File: config.mk
export PLATFORM = asap7
export DESIGN_NAME = spart_rx
export DESIGN_NICKNAME = d
export VERILOG_FILES = /design/src/rtl/spart_rx.sv
export SDC_FILE = /design/constraint.sdc
export NUM_CORES = 1
export LEC_CHECK = 0
export ABC_AREA = 1
export BUFFER_PORTS_ARGS = -buffer_cell BUFx2_ASAP7_75t_R
export CAP_MARGIN = 20
export CORE_AREA = 1.5 1.5 8.3 8.5
export CORNER = BC
export CTS_BUF_LIST = BUFx4_ASAP7_75t_R BUFx8_ASAP7_75t_R BUFx16f_ASAP7_75t_R
export CTS_CLUSTER_DIAMETER = 8
export CTS_CLUSTER_SIZE = 28
export DETAILED_ROUTE_END_ITERATION = 16
export DIE_AREA = 0 0 9.8 10
export PLACE_DENSITY_LB_ADDON = 0.25
export SLEW_MARGIN = 10
export SYNTH_ARGS = -nofsm -noshare
export SYNTH_HDL_FRONTEND = slang
export SYNTH_SLANG_ARGS = --single-unit
File: constraint.sdc
# times in ps, capacitances in fF
create_clock -name clk -period 210 [get_ports clk]
set_input_delay 52.5 -clock clk [delete_from_list [all_inputs] [get_ports clk]]
set_output_delay 52.5 -clock clk [all_outputs]
set_load 1 [all_outputs]
File: src/rtl/spart_rx.sv
// SPART receiver: 16x oversampled 8N1 deserializer with a one-byte receive buffer
// and data-available, framing-error and overrun status.
module spart_rx (
    input  logic       clk,
    input  logic       rst,
    input  logic       baud_en,
    input  logic       rxd,
    input  logic       rd_ack,
    output logic [7:0] rx_data,
    output logic       rda,
    output logic       frame_err,
    output logic       overrun
);

    localparam int unsigned DATA_W = 8;
    localparam int unsigned TCNT_W = 4;
    localparam int unsigned BIDX_W = 3;

    typedef enum logic [1:0] {
        IDLE  = 2'd0,
        START = 2'd1,
        DATA  = 2'd2,
        STOP  = 2'd3
    } state_e;

    state_e              state_q,     state_d;
    logic [TCNT_W-1:0]   tcnt_q,      tcnt_d;
    logic [BIDX_W-1:0]   bidx_q,      bidx_d;
    logic [DATA_W-1:0]   shreg_q,     shreg_d;
    logic [DATA_W-1:0]   rx_data_q,   rx_data_d;
    logic                rda_q,       rda_d;
    logic                frame_err_q, frame_err_d;
    logic                overrun_q,   overrun_d;
    logic                rx_meta_q,   rx_meta_d;
    logic                rxs_q,       rxs_d;
    logic                load_c;

    always_ff @(posedge clk or posedge rst) begin
        if (rst) begin
            state_q     <= IDLE;
            tcnt_q      <= '0;
            bidx_q      <= '0;
            shreg_q     <= '0;
            rx_data_q   <= '0;
            rda_q       <= 1'b0;
            frame_err_q <= 1'b0;
            overrun_q   <= 1'b0;
            rx_meta_q   <= 1'b1;
            rxs_q       <= 1'b1;
        end else begin
            state_q     <= state_d;
            tcnt_q      <= tcnt_d;
            bidx_q      <= bidx_d;
            shreg_q     <= shreg_d;
            rx_data_q   <= rx_data_d;
            rda_q       <= rda_d;
            frame_err_q <= frame_err_d;
            overrun_q   <= overrun_d;
            rx_meta_q   <= rx_meta_d;
            rxs_q       <= rxs_d;
        end
    end

    // Bit timing: everything advances only on baud_en ticks.
    always_comb begin
        state_d   = state_q;
        tcnt_d    = tcnt_q;
        bidx_d    = bidx_q;
        shreg_d   = shreg_q;
        load_c    = 1'b0;
        rx_meta_d = rxd;
        rxs_d     = rx_meta_q;

        if (baud_en) begin
            case (state_q)
                IDLE: begin
                    if (!rxs_q) begin
                        state_d = START;
                        tcnt_d  = '0;
                    end
                end
                START: begin
                    if (tcnt_q == TCNT_W'(7)) begin
                        if (rxs_q) begin
                            state_d = IDLE;
                        end else begin
                            state_d = DATA;
                            tcnt_d  = '0;
                            bidx_d  = '0;
                        end
                    end else begin
                        tcnt_d = tcnt_q + TCNT_W'(1);
                    end
                end
                DATA: begin
                    tcnt_d = tcnt_q + TCNT_W'(1);
                    if (tcnt_q == TCNT_W'(15)) begin
                        shreg_d[bidx_q] = rxs_q;
                        if (bidx_q == BIDX_W'(7)) begin
                            state_d = STOP;
                        end else begin
                            bidx_d = bidx_q + BIDX_W'(1);
                        end
                    end
                end
                STOP: begin
                    tcnt_d = tcnt_q + TCNT_W'(1);
                    if (tcnt_q == TCNT_W'(15)) begin
                        load_c  = 1'b1;
                        state_d = IDLE;
                    end
                end
                default: state_d = IDLE;
            endcase
        end
    end

    // Receive buffer: a load always wins over a simultaneous read acknowledge.
    always_comb begin
        rx_data_d   = rx_data_q;
        rda_d       = rda_q;
        frame_err_d = frame_err_q;
        overrun_d   = overrun_q;

        if (load_c) begin
            rx_data_d   = shreg_q;
            rda_d       = 1'b1;
            frame_err_d = ~rxs_q;
            overrun_d   = rda_q & ~rd_ack;
        end else if (rd_ack) begin
            rda_d     = 1'b0;
            overrun_d = 1'b0;
        end
    end

    assign rx_data   = rx_data_q;
    assign rda       = rda_q;
    assign frame_err = frame_err_q;
    assign overrun   = overrun_q;

endmodule

File: asap7_excerpts/config.mk
# Some lines of asap7/config.mk
# A value set with ?= is a default, which the design's own settings replace.
export DONT_USE_CELLS          = *x1p*_ASAP7* *xp*_ASAP7*
export DONT_USE_CELLS          += SDF* ICG*
export IO_PLACER_H             ?= M4
export IO_PLACER_V             ?= M5
export MIN_ROUTING_LAYER       ?= M2
export MIN_CLK_ROUTING_LAYER   ?= M4
export MAX_ROUTING_LAYER       ?= M7
File: asap7_excerpts/tech.lef
# Some lines of asap7/lef/asap7_tech_1x_201209.lef
LAYER M1
  TYPE ROUTING ;
  DIRECTION VERTICAL ;
  PITCH 0.036 ;
  WIDTH 0.018 ;
END M1
LAYER M2
  TYPE ROUTING ;
  DIRECTION HORIZONTAL ;
  WIDTH 0.018 ;
  PITCH 0.045 0.036 ;
END M2
LAYER M3
  TYPE ROUTING ;
  DIRECTION VERTICAL ;
  PITCH 0.036 ;
  WIDTH 0.018 ;
END M3
LAYER M4
  TYPE ROUTING ;
  DIRECTION HORIZONTAL ;
  PITCH 0.048 ;
  WIDTH 0.024 ;
END M4
LAYER M5
  TYPE ROUTING ;
  DIRECTION VERTICAL ;
  PITCH 0.048 ;
  WIDTH 0.024 ;
END M5
LAYER M6
  TYPE ROUTING ;
  DIRECTION HORIZONTAL ;
  PITCH 0.064 ;
  WIDTH 0.032 ;
END M6
LAYER M7
  TYPE ROUTING ;
  DIRECTION VERTICAL ;
  PITCH 0.064 ;
  WIDTH 0.032 ;
  TYPE ROUTING ;
  DIRECTION VERTICAL ;
END M7
# Some lines of asap7/lef/asap7sc7p5t_28_R_1x_220121a.lef
SITE asap7sc7p5t
  CLASS CORE ;
  SIZE 0.054 BY 0.270 ;
END asap7sc7p5t
File: asap7_excerpts/setRC.tcl
# Some lines of asap7/setRC.tcl
# Resistance in kohm and capacitance in fF, per um of wire. Final timing uses extracted values instead.
set_layer_rc -layer M2 -resistance 4.62311E-02 -capacitance 1.84542E-01
set_layer_rc -layer M3 -resistance 3.63251E-02 -capacitance 1.53955E-01
set_layer_rc -layer M4 -resistance 2.03083E-02 -capacitance 1.89434E-01
set_layer_rc -layer M5 -resistance 1.93005E-02 -capacitance 1.71593E-01
set_layer_rc -layer M6 -resistance 1.18619E-02 -capacitance 1.76146E-01
set_layer_rc -layer M7 -resistance 1.25311E-02 -capacitance 1.47030E-01
set_wire_rc -signal -resistance 3.23151E-02 -capacitance 1.73323E-01
set_wire_rc -clock -resistance 5.13971E-02 -capacitance 1.44549E-01
File: asap7_excerpts/cells.lib
/* Parts of the Liberty data used for synthesis and timing (excerpt, values as in the source).
   Cells: for some kinds of gate, the type with the most instances after synthesis of the first run.
   It also covers part of the worst setup path after synthesis of the first run. Some of that path's
   arcs have their delay table, with only the index points near the path's slews and loads. The
   other tables are samples, cut to their first index points. Units and nominal conditions, the same
   in each file, are given once. Everything else is left out. */
/* asap7/lib/NLDM/asap7sc7p5t_INVBUF_RVT_FF_nldm_220122.lib.gz */
library (asap7sc7p5t_INVBUF_RVT_FF_nldm_211120) {
  delay_model : table_lookup;
  capacitive_load_unit (1,ff);
  leakage_power_unit : "1pW";
  time_unit : "1ps";
  voltage_unit : "1V";
  input_threshold_pct_fall : 50;
  input_threshold_pct_rise : 50;
  nom_temperature : 0;
  nom_voltage : 0.77;
  output_threshold_pct_fall : 50;
  output_threshold_pct_rise : 50;
  slew_lower_threshold_pct_fall : 10;
  slew_lower_threshold_pct_rise : 10;
  slew_upper_threshold_pct_fall : 90;
  slew_upper_threshold_pct_rise : 90;
  operating_conditions (PVT_0P77V_0C) {
    process : 1;
    temperature : 0;
    voltage : 0.77;
  }
  cell (INVx1_ASAP7_75t_R) {
    area : 0.04374;
    leakage_power () {
      value : 32.6162;
    }
    pin (Y) {
      direction : output;
      function : "!A";
      max_capacitance : 46.08;
    }
    pin (A) {
      direction : input;
      capacitance : 0.683716;
    }
  }
}
/* asap7/lib/NLDM/asap7sc7p5t_OA_RVT_FF_nldm_211120.lib.gz */
library (asap7sc7p5t_OA_RVT_FF_nldm_211120) {
  lu_table_template (delay_template_7x7_x1) {
    variable_1 : input_net_transition;
    variable_2 : total_output_net_capacitance;
  }
  cell (OAI21x1_ASAP7_75t_R) {
    area : 0.11664;
    pin (Y) {
      direction : output;
      function : "(!A1 * !A2) + (!B)";
      max_capacitance : 46.08;
      timing () {
        related_pin : "A2";
        timing_sense : negative_unate;
        timing_type : combinational;
        cell_fall (delay_template_7x7_x1) {
          index_1 ("10, 20, 40, 80");
          index_2 ("0.72, 1.44");
          values ( \
            "7.03989, 8.62288", \
            "8.36556, 10.1542", \
            "10.1684, 12.3779", \
            "12.2802, 15.118" \
          );
        }
      }
    }
    pin (A1) {
      direction : input;
      capacitance : 1.23921;
    }
    pin (A2) {
      direction : input;
      capacitance : 1.07892;
    }
    pin (B) {
      direction : input;
      capacitance : 1.37889;
    }
  }
}
/* asap7/lib/NLDM/asap7sc7p5t_SIMPLE_RVT_FF_nldm_211120.lib.gz */
library (asap7sc7p5t_SIMPLE_RVT_FF_nldm_250407) {
  lu_table_template (delay_template_7x7) {
    variable_1 : input_net_transition;
    variable_2 : total_output_net_capacitance;
  }
  cell (NAND2x1_ASAP7_75t_R) {
    area : 0.08748;
    cell_leakage_power : 73.0228;
    leakage_power () {
      value : 73.0228;
    }
    pin (Y) {
      direction : output;
      function : "(!A) + (!B)";
      max_capacitance : 46.08;
      timing () {
        related_pin : "A";
        timing_sense : negative_unate;
        timing_type : combinational;
        cell_rise (delay_template_7x7) {
          index_1 ("10, 20, 40");
          index_2 ("0.72, 1.44, 2.88");
          values ( \
            "9.39398, 11.4082, 15.3268", \
            "12.2943, 14.6909, 18.764", \
            "16.4925, 19.5726, 24.8797" \
          );
        }
      }
      timing () {
        related_pin : "B";
        timing_sense : negative_unate;
        timing_type : combinational;
        cell_rise (delay_template_7x7) {
          index_1 ("20, 40");
          index_2 ("2.88, 5.76, 11.52");
          values ( \
            "17.2648, 25.0184, 40.2995", \
            "22.7989, 31.8865, 47.2529" \
          );
        }
      }
    }
    pin (A) {
      direction : input;
      capacitance : 1.07898;
    }
    pin (B) {
      direction : input;
      capacitance : 1.08055;
    }
  }
  cell (NAND3x1_ASAP7_75t_R) {
    area : 0.16038;
    pin (Y) {
      direction : output;
      function : "(!A) + (!B) + (!C)";
      max_capacitance : 46.08;
      timing () {
        related_pin : "A";
        timing_sense : negative_unate;
        timing_type : combinational;
        cell_rise (delay_template_7x7) {
          index_1 ("10, 20, 40");
          index_2 ("2.88, 5.76");
          values ( \
            "14.9172, 22.7867", \
            "18.2093, 26.0992", \
            "23.8799, 32.908" \
          );
        }
      }
    }
    pin (A) {
      direction : input;
      capacitance : 1.42068;
    }
    pin (B) {
      direction : input;
      capacitance : 1.38196;
    }
    pin (C) {
      direction : input;
      capacitance : 1.33341;
    }
  }
  cell (NOR2x1_ASAP7_75t_R) {
    area : 0.08748;
    cell_leakage_power : 45.8729;
    leakage_power () {
      value : 45.8729;
    }
    pin (Y) {
      direction : output;
      function : "(!A * !B)";
      max_capacitance : 46.08;
      timing () {
        related_pin : "B";
        timing_sense : negative_unate;
        timing_type : combinational;
        cell_fall (delay_template_7x7) {
          index_1 ("10, 20, 40, 80");
          index_2 ("0.72, 1.44, 2.88");
          values ( \
            "7.09374, 9.07232, 12.5792", \
            "8.81029, 11.4265, 15.6103", \
            "11.1162, 14.5169, 20.0074", \
            "14.1667, 18.6409, 25.8586" \
          );
        }
      }
    }
    pin (A) {
      direction : input;
      capacitance : 1.08944;
    }
    pin (B) {
      direction : input;
      capacitance : 1.10419;
    }
  }
  cell (NOR2x2_ASAP7_75t_R) {
    area : 0.1458;
    pin (Y) {
      direction : output;
      function : "(!A * !B)";
      max_capacitance : 92.16;
      timing () {
        related_pin : "A";
        timing_sense : negative_unate;
        timing_type : combinational;
        cell_fall (delay_template_7x7) {
          index_1 ("20, 40");
          index_2 ("5.76, 11.52, 23.04");
          values ( \
            "16.8879, 23.7455, 37.2477", \
            "21.8272, 29.9906, 43.7167" \
          );
        }
      }
    }
    pin (A) {
      direction : input;
      capacitance : 2.10831;
    }
    pin (B) {
      direction : input;
      capacitance : 2.22658;
    }
  }
}
/* asap7/lib/NLDM/asap7sc7p5t_SEQ_RVT_FF_nldm_220123.lib */
library (asap7sc7p5t_SEQ_RVT_FF_nldm_220123) {
  lu_table_template (delay_template_7x7) {
    variable_1 : input_net_transition;
    variable_2 : total_output_net_capacitance;
  }
  power_lut_template (passive_power_template_7x1) {
    variable_1 : input_transition_time;
  }
  cell (DFFASRHQNx1_ASAP7_75t_R) {
    area : 0.37908;
    leakage_power () {
      value : 190.671;
    }
    pin (QN) {
      direction : output;
      function : "IQN";
      max_capacitance : 46.08;
      timing () {
        related_pin : "CLK";
        timing_sense : non_unate;
        timing_type : rising_edge;
        cell_rise (delay_template_7x7) {
          index_1 ("5, 10");
          index_2 ("2.88, 5.76");
          values ( \
            "46.3054, 55.9834", \
            "47.8334, 57.5094" \
          );
        }
      }
    }
    pin (CLK) {
      direction : input;
      capacitance : 0.503152;
      internal_power () {
        when : "(!D * !RESETN * !SETN * !QN)";
        rise_power (passive_power_template_7x1) {
          index_1 ("5, 10");
          values ( \
            "0.3345, 0.32966" \
          );
        }
      }
    }
    pin (D) {
      direction : input;
      capacitance : 0.623429;
    }
    pin (RESETN) {
      direction : input;
      capacitance : 0.802909;
    }
    pin (SETN) {
      direction : input;
      capacitance : 1.16446;
    }
    ff (IQN,IQNN) {
      clear : "!SETN";
      clocked_on : "CLK";
      next_state : "!D";
      preset : "!RESETN";
    }
  }
}
; Word level (Yosys, flattened, before mapping)
; Index checks and enable logic that the tools add are counted.
[word_totals]
register_bits = 30
in_bits = 5
out_inout_bits = 11
word_cells = 62
[classes]
addsub = 2
n_lt_le_gt_ge = 2
n_eq_ne = 13
muxes = 24
n_bitwise = 3
reduce_logical = 8
[ops]
columns = cell, n
row1 = 2-bit != test (second input constant), 7
row2 = 2-bit 2-to-1 mux, 6
row3 = 3-bit 2-to-1 mux, 4
row4 = 4-bit one-hot mux with 3 select lines, 1
row5 = 6-bit AND reduction, 2
row6 = 8-bit bitwise mux, 1
row7 = 4-bit 2-to-1 mux, 2
row8 = 2-bit one-hot mux with 4 select lines, 1
row9 = 1-bit 2-to-1 mux, 7
row10 = 3-bit one-hot mux with 2 select lines, 1
row11 = 4-bit by 1-bit adder with 4-bit output (second input constant), 1
row12 = 2-bit == test (second input constant), 2
row13 = 4-bit by 3-bit == test with 1-bit output (second input constant), 1
row14 = 4-bit == test (second input constant), 1
row15 = 3-bit by 4-bit < comparator with 1-bit output (second input constant), 1
row16 = 2-bit nonzero test, 2
row17 = 3-bit by 1-bit adder with 3-bit output (second input constant), 1
row18 = 1-bit demux with 3-bit select, 1
row19 = 3-bit == test (second input constant), 1
row20 = 3-bit by 1-bit greater-or-equal comparator with 1-bit output (second input constant), 1
row21 = 3-bit AND reduction, 1
row22 = 2-bit by 1-bit == test with 1-bit output (second input constant), 1
row23 = 2-bit zero test, 1
row24 = 1-bit inverter, 2
row25 = other kinds (3), 3

; Logic depth before layout (Yosys ltp)
; Gate-level depths: netlist of the first run.
[depth]
word_depth = 5
mapped_depth = 8
ltp_nobuf = 8

; Worst setup path after synthesis of the first run
; OpenSTA, ideal clock, no wires.
[synth_timing]
path_type = reg-to-reg
from = register tcnt_q[0]
to = register shreg_q[0]
setup_ps = 15.0
arrival_ps = 157.0
required_time_ps = 195.0
path_slack_ps = 38.0
stages_incl_launch_ff = 7
path_buffers = 0
period_less_slack_ps = 172.0
cell_sequence = DFFASRHQNx1 NOR2x2 NAND3x1 NOR2x1 NAND2x1 OAI21x1 NAND2x1
[synth_via]
elab_chain_cells = 2
[synth_lines]
columns = item, line
row1 = start: declaration, 27  ; logic [TCNT_W-1:0] tcnt_q, tcnt_d;
row2 = start signal: assignment, 52  ; tcnt_q <= tcnt_d;
row3 = 4-bit == test, 97  ; if (tcnt_q == TCNT_W'(15)) begin
row4 = 3-bit AND reduction (no line), n/a
row5 = end signal: assignment, 54  ; shreg_q <= shreg_d;
row6 = end: declaration, 29  ; logic [DATA_W-1:0] shreg_q, shreg_d;
; Every way passes these cells.
; A chain may end at the register's enable or synchronous reset.

; Final worst setup path of the first run
[layout_timing]
from = register tcnt_q[0]
to = register shreg_q[2]
; Same word-level chain as after synthesis.

; The excerpt's cells in the synthesized netlist of the first run
[synth_cell_usage]
columns = cell, n, area_um2
row1 = INVx1, 38, 1.662
row2 = NAND2x1, 31, 2.712
row3 = DFFASRHQNx1, 30, 11.372
row4 = NOR2x1, 21, 1.837
row5 = NAND3x1, 14, 2.245
row6 = OAI21x1, 12, 1.400
row7 = NOR2x2, 1, 0.146
row8 = types not in the excerpt (20), 50, 5.278
row9 = all cells, 197, 26.652

; Cell delays on the worst setup path before layout of the first run
; OpenSTA, ideal clock, no wires.
[synth_path_start]
path_type = reg-to-reg
launch_clock_arrival_ps = 0.0
[synth_path_arcs]
columns = cell, pins, edges, input_slew_ps, fanout, load_fF, cell_delay_ps, t_out_ps
row1 = DFFASRHQNx1, CLK -> QN, rise -> rise, 0.0, 3, 3.37, 46.4, 46.4
row2 = NOR2x2, A -> Y, rise -> fall, 30.2, 8, 8.31, 22.7, 69.2
row3 = NAND3x1, A -> Y, fall -> rise, 29.0, 4, 4.63, 25.9, 95.0
row4 = NOR2x1, B -> Y, rise -> fall, 37.9, 3, 2.77, 19.2, 114.2
row5 = NAND2x1, B -> Y, fall -> rise, 24.5, 4, 4.31, 22.5, 136.7
row6 = OAI21x1, A2 -> Y, rise -> fall, 31.7, 1, 1.05, 10.3, 147.0
row7 = NAND2x1, A -> Y, fall -> rise, 12.8, 1, 0.62, 9.9, 157.0
[synth_path_end]
arrival_ps = 157.0
required_time_ps = 195.0
path_slack_ps = 38.0

==> results of run 1 <==
state kept, by name, indices dropped and copies added, names as in the netlist:
name / flops
rx_meta_q: 1
state_q: 2
rx_data: 8
bidx_q: 3
frame_err: 1
overrun: 1
rxs_q: 1
shreg_q: 8
tcnt_q: 4
rda: 1
worst max-delay path, stage by stage, from the launching register on:
cell         delay (ps)
DFFASRHQNx1          51
NOR2x2               24
NAND3x1              28
NOR2x1               20
NAND2x1              25
OAI21x1              11
NAND2x1              11
layout make-up:
class	instances	area (um2)	share of cell area
clock buffer	5	0.510	0.0165
clock inverter	3	0.190	0.00614
inverter	42	1.94	0.0628
multi-input combinational	116	12.5	0.405
sequential	30	11.4	0.368
tap	50	1.46	0.0472
tie	30	1.31	0.0425
timing repair buffer	20	1.59	0.0515
cells in the mapped netlist (2+ instances only):
cell type,number
AND3x1,4
AO21x1,15
AOI21x1,5
BUFx2,4
BUFx6f,2
DFFASRHQNx1,30
INVx1,38
INVx2,2
NAND2x1,31
NAND3x1,14
NOR2x1,21
NOR3x1,3
OA21x2,3
OAI21x1,12
worst max path at each step:
stage,startpoint,to,slack (ps),cells after the start
5_1_grt,tcnt_q[0],shreg_q[3],16,6
3_3_place_gp,baud_en,shreg_q[1],26,6
6_report,tcnt_q[0],shreg_q[2],22,6
2_1_floorplan,tcnt_q[0],shreg_q[0],38,6
4_1_cts,tcnt_q[0],shreg_q[2],23,6
3_5_place_dp,baud_en,overrun,24,7
power by group through the flow:
stage               combinational (uW)  sequential, uW  clock, uW
floorplan                          352             216          0
global placement                   341             242          0
detailed placement                 342             243          0
CTS                                344             239        141
global route                       361             241        147
finish                             343             238        138
cells by family after synthesis:
logic type / count (synthesis) / synth area share
buf+inv: 50 / 0.102
other cells: 1 / 0.00164
simple gates: 80 / 0.329
compound gates: 36 / 0.140
flops: 30 / 0.427
cell usage in the layout (no fill, tap or decap), drive strengths merged:
cell type  Yosys  final
AND3           4      4
OA21           3      3
NAND2         32     32
NAND3         15     15
AO21          15     15
OAI21         12     12
INV           42     45
TIEHI          1     30
OR4            1      1
BUF            8     25
AOI21          5      5
OR2            1      1
NOR2          22     22
AO22           1      1
NOR3           4      4
AND2           1      1
DFFASRHQN     30     30
metal layers:
metal,GRT usage,wire [um],vias up
M4,0.0147,28,8
M5,0.0134,6,0
M3,0.0980,175,70
M2,0.118,162,863
M6,0,0,0
M1,-,-,665
M7,0,0,-
metrics by stage:
step,instances,utilization,area (um2)
2_1_floorplan,226,-,27.9
3_3_place_gp,288,0.662,30.2
3_5_place_dp,288,0.662,30.2
4_1_cts,296,0.678,30.9
5_1_grt,296,0.678,30.9
6_report,296,0.678,30.9
==> qor.csv, run 1 <==
stage,metric,value,unit
grt,grt_pass1_vias,1547,
floorplan,core.rowCount,25,
finish,n_fill_cell,267,
clock_tree,clk_pin_slew,15,ps
worst_hold_path,holdPathEnd,rx_meta_q,
setup_path,crit_fanout,8,
power_and_ir_drop,irDropWorstVdd,4.05,mV
finish,nNetsFinal,250,
setup_path,worst_r2r_path_depth,6,
sta,layout_setup_ws,22.3,ps
clock_tree,cts_buffers,5,
detailed_routing,vias,1606,
placement,dp_hpwl,301,um
finish,drive_gt1_frac,0.167,
yosys,synth_flop_cell,DFFASRHQNx1,
clock_tree,clockRootBuffer,BUFx4,
sta,fin_hold_ws,10.6,ps
setup_path,endpoint_kind,flop,
yosys,synth_area,26.7,um2
setup_path,crit_arrival,214,ps
clock_tree,cts_buffer_depth,2,
sta,fin_crit,188,ps
floorplan,fp.coreArea,45.6,um2
sta,final.setup_skew,2.37,ps
setup_path,worstSetupPathType,flop to flop,
yosys,seq_area_frac_synth,0.427,
outcome,outcome,completed,
worst_hold_path,hold_start,rxd,
floorplan,die_h,10,um
power_and_ir_drop,power.density,23300,nW/um2
yosys,synth.top_cell.area_share,0.427,
setup_path,rr_startpoint,tcnt_q[0],
sta,fin_crit_sh,0.894,
floorplan,start_util,0.585,
yosys,synth_warnings,1,
yosys,syn_inst,197,
power_and_ir_drop,switching_share,0.493,
sta,rsz0062_at_grt,false,
worst_hold_path,whs_path_depth,1,
grt,grt_pass1_wl,665,um
power_and_ir_drop,p_sw,355,uW
clock_tree,cts_htree_levels,2,
setup_path,rrSetupSlack,22,ps
finish,syn_to_final_growth,15.9,%
clock_tree,cts_setup_buffers,0,
job,cap_violations,0,
sta,worst_pin_slew,72.7,ps
setup_path,start_kind,flop,
grt,overflow,0,
detailed_routing,drt.antenna.violating_nets,0,
yosys,synth-seq-cells,30,
yosys,synth_largest_area_cell,DFFASRHQNx1,
yosys,synth.avg_cell_area,0.135,um2
clock_tree,post_cts_resized,0,
detailed_routing,drtIter0Drc,33,
sta,fin_tns_setup,0,ps
grt,grt_max_degree,22,
sta,maxSlewHeadroom,0.773,
placement,place.port_buffers,15,
detailed_routing,first_pass_iters,2,
clock_tree,insertion_delay,40,ps
worst_hold_path,hp-class,input pin to flop,
detailed_routing,drc,0,
power_and_ir_drop,clockPowerShare,0.192,
setup_path,cp.required,236,ps
floorplan,dieArea,98.0,um2
detailed_routing,wire_per_inst,1.26,um
floorplan,io_pins,16,
power_and_ir_drop,comb_power_share,0.477,
clock_tree,cts.sinks,30,
yosys,ys_types,27,
placement,finalWeightedCongestion,0.506,
setup_path,r2r-end,shreg_q[2],
sta,slew_viol_final,0,
yosys,synthArstFlopShare,1.00,
sta,final_hold_viol_count,0,
power_and_ir_drop,p_int,365,uW
placement,dpl_worst_slack,24.0,ps
detailed_routing,wl,373,um
floorplan,die_x,9.80,um
sta,setup_viol,0,
sta,max_freq,5330,MHz
clock_tree,cts_tree,built,
finish,antenna_cells,0,
power_and_ir_drop,leakage,0.0141,uW
grt,gr-usage-all-layers,0.0504,
power_and_ir_drop,seqPwrFrac,0.331,
power_and_ir_drop,power,720,uW
detailed_routing,vias_per_cell,5.43,
yosys,synthTopCellsByArea,"DFFASRHQNx1 43%, NAND2x1 10%, NAND3x1 8.4%",
clock_tree,postCtsHoldBufs,0,
No activity file was read; power rests on OpenSTA's default activity.
==> inputs of run 2 (changes only) <==
==> constraint.sdc (replaced) <==
# times in ps, capacitances in fF
create_clock -name clk -period 200 [get_ports clk]
set_input_delay 50 -clock clk [delete_from_list [all_inputs] [get_ports clk]]
set_output_delay 50 -clock clk [all_outputs]
set_load 1 [all_outputs]
==> run 2 against run 1 <==
Effect of this change:
- clock skew increased by 0.17 ps
- largest power group unchanged
- total power increased by 9.6%
- core utilization increased by 0.83 points
- largest cell class unchanged
- critical endpoint unchanged
- critical path type unchanged
- sequential power increased by 5%
- non-clock buffer count increased by 2
==> qor.csv, run 2 (same netlist as run 1, synthesis figures left out) <==
stage,metric,value,unit,change
outcome,outcome,completed,,unchanged
detailed_routing,wl_m4,23,um,was 28 um
sta,maxSlewHeadroom,0.749,,was 0.773
finish,drive_gt1_frac,0.173,,was 0.167
floorplan,dieArea,98.0,um2,unchanged
sta,fin_crit_sh,0.919,,was 0.894
power_and_ir_drop,irDropWorstVdd,6.22,mV,was 4.05 mV
clock_tree,postCtsHoldBufs,0,,unchanged
sta,slew_viol_final,0,,unchanged
sta,setup_viol,0,,unchanged
sta,fin_crit,184,ps,was 188 ps
clock_tree,cts.sinks,30,,unchanged
floorplan,start_util,0.585,,unchanged
finish,layout_commonest_cell,INVx1,,unchanged
finish,mostFrequentLayoutCells,"38 x INVx1, 31 x NAND2x1, 30 x DFFASRHQNx1, 30 x TIEHIx1, 21 x NOR2x1",,unchanged
setup_path,endpoint,shreg_q[2],,unchanged
detailed_routing,m2_length,170,um,was 162 um
setup_path,start_kind,flop,,unchanged
sta,rsz0062_at_grt,false,,unchanged
floorplan,die_x,9.80,um,unchanged
sta,worst_pin_slew,80.3,ps,was 72.7 ps
grt,grt_max_degree,22,,unchanged
detailed_routing,drt.antenna.violating_nets,0,,unchanged
setup_path,rr_startpoint,state_q[0],,was tcnt_q[0]
placement,place.port_buffers,15,,unchanged
detailed_routing,drc,0,,unchanged
grt,grt_pass1_vias,1537,,"was 1,547"
clock_tree,insertion_delay,40,ps,about the same
detailed_routing,wl,390,um,was 373 um
grt,overflow,0,,unchanged
sta,max_freq,5440,MHz,was 5330 MHz
floorplan,die_h,10,um,unchanged
finish,n_fill_cell,257,,was 267
placement,dp_hpwl,304,um,was 301 um
job,cap_violations,0,,unchanged
setup_path,worstSetupPathType,flop to flop,,unchanged
power_and_ir_drop,leakage,0.0146,uW,was 0.0141 uW
clock_tree,post_cts_resized,0,,unchanged
sta,final_hold_viol_count,0,,unchanged
grt,grt_pass1_wl,674,um,was 665 um
finish,nNetsFinal,252,,was 250
floorplan,fp.coreArea,45.6,um2,unchanged
worst_hold_path,hp-class,input pin to flop,,unchanged
setup_path,rrSetupSlack,16,ps,was 22 ps
setup_path,r2r-end,shreg_q[2],,unchanged
setup_path,setup.worst_path.start,state_q[0],,was tcnt_q[0]
detailed_routing,drtIter0Drc,22,,was 33
setup_path,crit_arrival,210,ps,was 214 ps
setup_path,crit_fanout,10,,was 8
setup_path,worst_r2r_path_depth,5,,was 6
detailed_routing,dr_wl_m3,187,um,was 175 um
clock_tree,cts_tree,built,,unchanged
detailed_routing,vias_per_cell,5.52,,was 5.43
setup_path,endpoint_kind,flop,,unchanged
clock_tree,cts_buffer_depth,2,,unchanged
finish,antenna_cells,0,,unchanged
detailed_routing,vias,1644,,"was 1,606"
clock_tree,cts_setup_buffers,0,,unchanged
floorplan,io_pins,16,,unchanged
detailed_routing,first_pass_iters,3,,was 2
floorplan,core.rowCount,25,,unchanged
sta,fin_tns_setup,0,ps,unchanged
power_and_ir_drop,power,789,uW,was 720 uW
grt,gr-usage-all-layers,0.0521,,was 0.0504
detailed_routing,wire_per_inst,1.31,um,was 1.26 um
clock_tree,cts_htree_levels,2,,unchanged
clock_tree,clk_pin_slew,15,ps,about the same
clock_tree,cts_buffers,5,,unchanged
power_and_ir_drop,power.density,25200,nW/um2,"was 23,300 nW/um2"
sta,final.setup_skew,2.54,ps,was 2.37 ps
setup_path,cp.required,226,ps,was 236 ps
clock_tree,clockRootBuffer,BUFx4,,unchanged
placement,finalWeightedCongestion,0.495,,was 0.506
finish,syn_to_final_growth,17.3,%,was 15.9%
## run 2: cell count changes in the layout (fill, tap and decap cells not counted), sizes merged
cell,before,now
BUF,25,29
INV,45,43
## run 2: layer usage
layer,track usage,share of wire
M2,0.121,0.44
M3,0.101,0.48
M4,0.0155,0.059
M5,0.0160,0.021
M6,0,0
M7,0,0
## run 2: power breakdown
group / internal, uW / switching [uW]
clock network: 95.3 / 76.0
registers: 201 / 49.4
logic: 121 / 246
## run 2: worst max-delay path, stage by stage (launching register included)
cell and delay [ps]:
DFFASRHQNx1 62, NAND2x2 35, NOR2x1 23, NAND2x1 24, OAI21x1 11, NAND2x1 10
## run 2: worst min-delay path by stage
stage	from	endpoint	slack [ps]	cells after the start
2_1_floorplan	rx_meta_q	rxs_q	31	1
3_3_place_gp	rx_meta_q	rxs_q	31	1
3_5_place_dp	rx_meta_q	rxs_q	32	1
4_1_cts	rxd	rx_meta_q	8	1
5_1_grt	rxd	rx_meta_q	7	1
6_report	rxd	rx_meta_q	8	1
## run 2: stage by stage
| stage | setup slack [ps] | area [um2] | util | hold slack (ps) | instances |
|---|---|---|---|---|---|
| 2_1_floorplan | 28.0 | 27.9 | - | 30.8 | 226 |
| 3_3_place_gp | 22.6 | 30.4 | 0.668 | 31.1 | 290 |
| 3_5_place_dp | 21.4 | 30.4 | 0.668 | 31.8 | 290 |
| 4_1_cts | 17.5 | 31.3 | 0.686 | 7.92 | 298 |
| 5_1_grt | 10.4 | 31.3 | 0.686 | 6.57 | 298 |
| 6_report | 16.1 | 31.3 | 0.686 | 8.34 | 298 |
## run 2: cell type report
class / count / area (um2) / share of cell area
clock buffer: 7 / 0.787 / 0.0252
inverter: 42 / 1.94 / 0.0620
timing repair buffer: 22 / 1.82 / 0.0583
clock inverter: 1 / 0.0583 / 0.00187
multi-input combinational: 116 / 12.5 / 0.400
tie: 30 / 1.31 / 0.0420
tap: 50 / 1.46 / 0.0466
sequential: 30 / 11.4 / 0.364
==> inputs of run 3 (changes only) <==
--- a/config.mk
+++ b/config.mk
@@ -16,6 +16,7 @@
 export DETAILED_ROUTE_END_ITERATION = 16
 export DIE_AREA = 0 0 9.8 10
 export PLACE_DENSITY_LB_ADDON = 0.25
+export SETUP_SLACK_MARGIN = 30.0
 export SLEW_MARGIN = 10
 export SYNTH_ARGS = -nofsm -noshare
 export SYNTH_HDL_FRONTEND = slang
==> run 3 against run 2 <==
Effect of this change:
- non-clock buffer count grew 13
- sequential share of layout area shrank 1.7 points
- critical path depth grew 2
- clock-buffer cell count is the same
- sequential power shrank 2%
- setup slack gained 14 ps
- critical endpoint is now rx_data[0]
- largest power group unchanged
- highest routed layer unchanged
==> qor.csv, run 3 (same netlist as run 1, synthesis figures left out) <==
stage,metric,value,unit,change
outcome,outcome,completed,,unchanged
finish,layout_commonest_cell,INVx1,,unchanged
setup_path,worstSetupPathType,flop to flop,,unchanged
floorplan,start_util,0.585,,unchanged
floorplan,die_h,10,um,unchanged
grt,grt_max_degree,22,,unchanged
grt,gr-usage-all-layers,0.0534,,was 0.0521
sta,rsz0062_at_grt,true,,was false
placement,place.port_buffers,15,,unchanged
sta,fin_crit,170,ps,was 184 ps
setup_path,crit_arrival,206,ps,was 210 ps
finish,drive_gt1_frac,0.230,,was 0.173
setup_path,path_cells,NOR2x1 > NAND2x1 > NOR2x1 > NAND2x2 > BUFx6f > NOR2x1 > AO21x1,,was NAND2x2 > NOR2x1 > NAND2x1 > OAI21x1 > NAND2x1
sta,setup_viol,0,,unchanged
setup_path,path_common_cell,NOR2x1,,was NAND2x1
detailed_routing,wl,415,um,was 390 um
clock_tree,insertion_delay,40,ps,about the same
finish,mostFrequentLayoutCells,"36 x INVx1, 30 x DFFASRHQNx1, 30 x TIEHIx1, 29 x NAND2x1, 21 x NOR2x1",,"was 38 x INVx1, 31 x NAND2x1, 30 x DFFASRHQNx1, 30 x TIEHIx1, 21 x NOR2x1"
worst_hold_path,hp-class,input pin to flop,,unchanged
clock_tree,cts_htree_levels,2,,unchanged
sta,fin_crit_sh,0.849,,was 0.919
worst_hold_path,whs_path_depth,1,,unchanged
clock_tree,postCtsHoldBufs,0,,unchanged
power_and_ir_drop,leakage,0.0166,uW,was 0.0146 uW
floorplan,io_pins,16,,unchanged
clock_tree,clk_pin_slew,15,ps,about the same
floorplan,core.rowCount,25,,unchanged
grt,grt_pass1_wl,689,um,was 674 um
detailed_routing,wire_per_inst,1.33,um,was 1.31 um
sta,final_hold_viol_count,0,,unchanged
floorplan,dieArea,98.0,um2,unchanged
setup_path,critPathMaxStageDelay,49,ps,was 62 ps
setup_path,cp.required,236,ps,was 226 ps
detailed_routing,first_pass_iters,3,,unchanged
sta,slew_viol_final,0,,unchanged
clock_tree,cts_buffers,5,,unchanged
setup_path,cpMaxStageDelayCell,DFFASRHQNx1,,unchanged
finish,antenna_cells,0,,unchanged
clock_tree,clockRootBuffer,BUFx4,,unchanged
sta,max_freq,5890,MHz,was 5440 MHz
sta,fin_hold_ws,8.27,ps,was 8.34 ps
power_and_ir_drop,irDropWorstVdd,6.08,mV,was 6.22 mV
power_and_ir_drop,power.density,26100,nW/um2,"was 25,200 nW/um2"
clock_tree,cts_tree,built,,unchanged
finish,nNetsFinal,265,,was 252
placement,dp_hpwl,304,um,unchanged
finish,syn_to_final_growth,23.1,%,was 17.3%
sta,worst_pin_slew,80.7,ps,was 80.3 ps
sta,final.setup_skew,2.56,ps,was 2.54 ps
grt,grt_pass1_vias,1581,,"was 1,537"
setup_path,worst_r2r_path_depth,7,,was 5
setup_path,start_kind,flop,,unchanged
detailed_routing,drtIter0Drc,37,,was 22
sta,maxSlewHeadroom,0.748,,was 0.749
sta,fin_tns_setup,0,ps,unchanged
setup_path,endpoint_kind,flop,,unchanged
floorplan,fp.coreArea,45.6,um2,unchanged
job,cap_violations,0,,unchanged
detailed_routing,drc,0,,unchanged
clock_tree,cts_buffer_depth,2,,unchanged
detailed_routing,vias,1679,,"was 1,644"
detailed_routing,vias_per_cell,5.40,,was 5.52
clock_tree,cts.sinks,30,,unchanged
placement,finalWeightedCongestion,0.495,,unchanged
floorplan,die_x,9.80,um,unchanged
setup_path,crit_fanout,10,,unchanged
detailed_routing,drt.antenna.violating_nets,0,,unchanged
grt,overflow,0,,unchanged
## run 3: cell count changes in the layout (fill, tap and decap cells not counted), sizes merged
cell / previous run / this run
BUF: 29 / 42
## run 3: through the flow
| step | area (um2) | total power [uW] | std cells | util | setup slack [ps] |
|---|---|---|---|---|---|
| after CTS | 31.9 | 831 | 304 | 0.700 | 30.6 |
| final | 32.8 | 857 | 311 | 0.720 | 30.1 |
| after detailed placement | 30.4 | 621 | 290 | 0.668 | 21.4 |
| after global routing | 32.8 | 887 | 311 | 0.720 | 26.7 |
| after floorplan | 27.9 | 596 | 226 | - | 28.0 |
| after global placement | 30.4 | 618 | 290 | 0.668 | 22.6 |
## run 3: what timing repair did
action                                  in CTS  in global routing
endpoints found under the setup margin      22                 21
setup buffers                                6                  5
pin swaps                                    3                  8
gates cloned                                 0                  2
gates resized for setup                      0                 10
## run 3: worst max-delay path: cells and delay by family, from the launching register on
kind / cells / cell delay, ps
AO/OA/AOI/OAI: 1 / 17
buffers and inverters: 1 / 19
flip-flops: 1 / 49
AND/OR/NAND/NOR: 5 / 78
## run 3: final cells by class
| class | instances | area, um2 |
|---|---|---|
| Tie cell | 30 | 1.31 |
| Clock inverter | 1 | 0.0583 |
| Fill cell | 244 | 12.7 |
| Multi-Input combinational cell | 116 | 12.6 |
| Inverter | 42 | 1.98 |
| Tap cell | 50 | 1.46 |
| Sequential cell | 30 | 11.4 |
| Clock buffer | 7 | 0.787 |
| Timing Repair Buffer | 35 | 3.22 |
## run 3: worst paths after layout
path	startpoint	to	slack (ps)
setup / recovery	tcnt_q[2]	rx_data[0]	30
max in group asynchronous	rst	shreg_q[2]	123
hold / removal	rxd	rx_meta_q	8
min in group asynchronous	rst	state_q[0]	26
hold reg to reg	rx_meta_q	rxs_q	32
setup reg to reg	tcnt_q[2]	rx_data[0]	30
## run 3: routing by layer
metal  routed length [um]  global-route usage
M5                      7              0.0160
M3                    210               0.106
M7                      0                   0
M4                     24              0.0155
M6                      0                   0
M2                    173               0.122
## run 3: power breakdown
part / total (uW) / switching [uW] / internal (uW)
Sequential: 245 / 43.9 / 201
Clock: 171 / 76.0 / 95.3
Combinational: 440 / 270 / 171
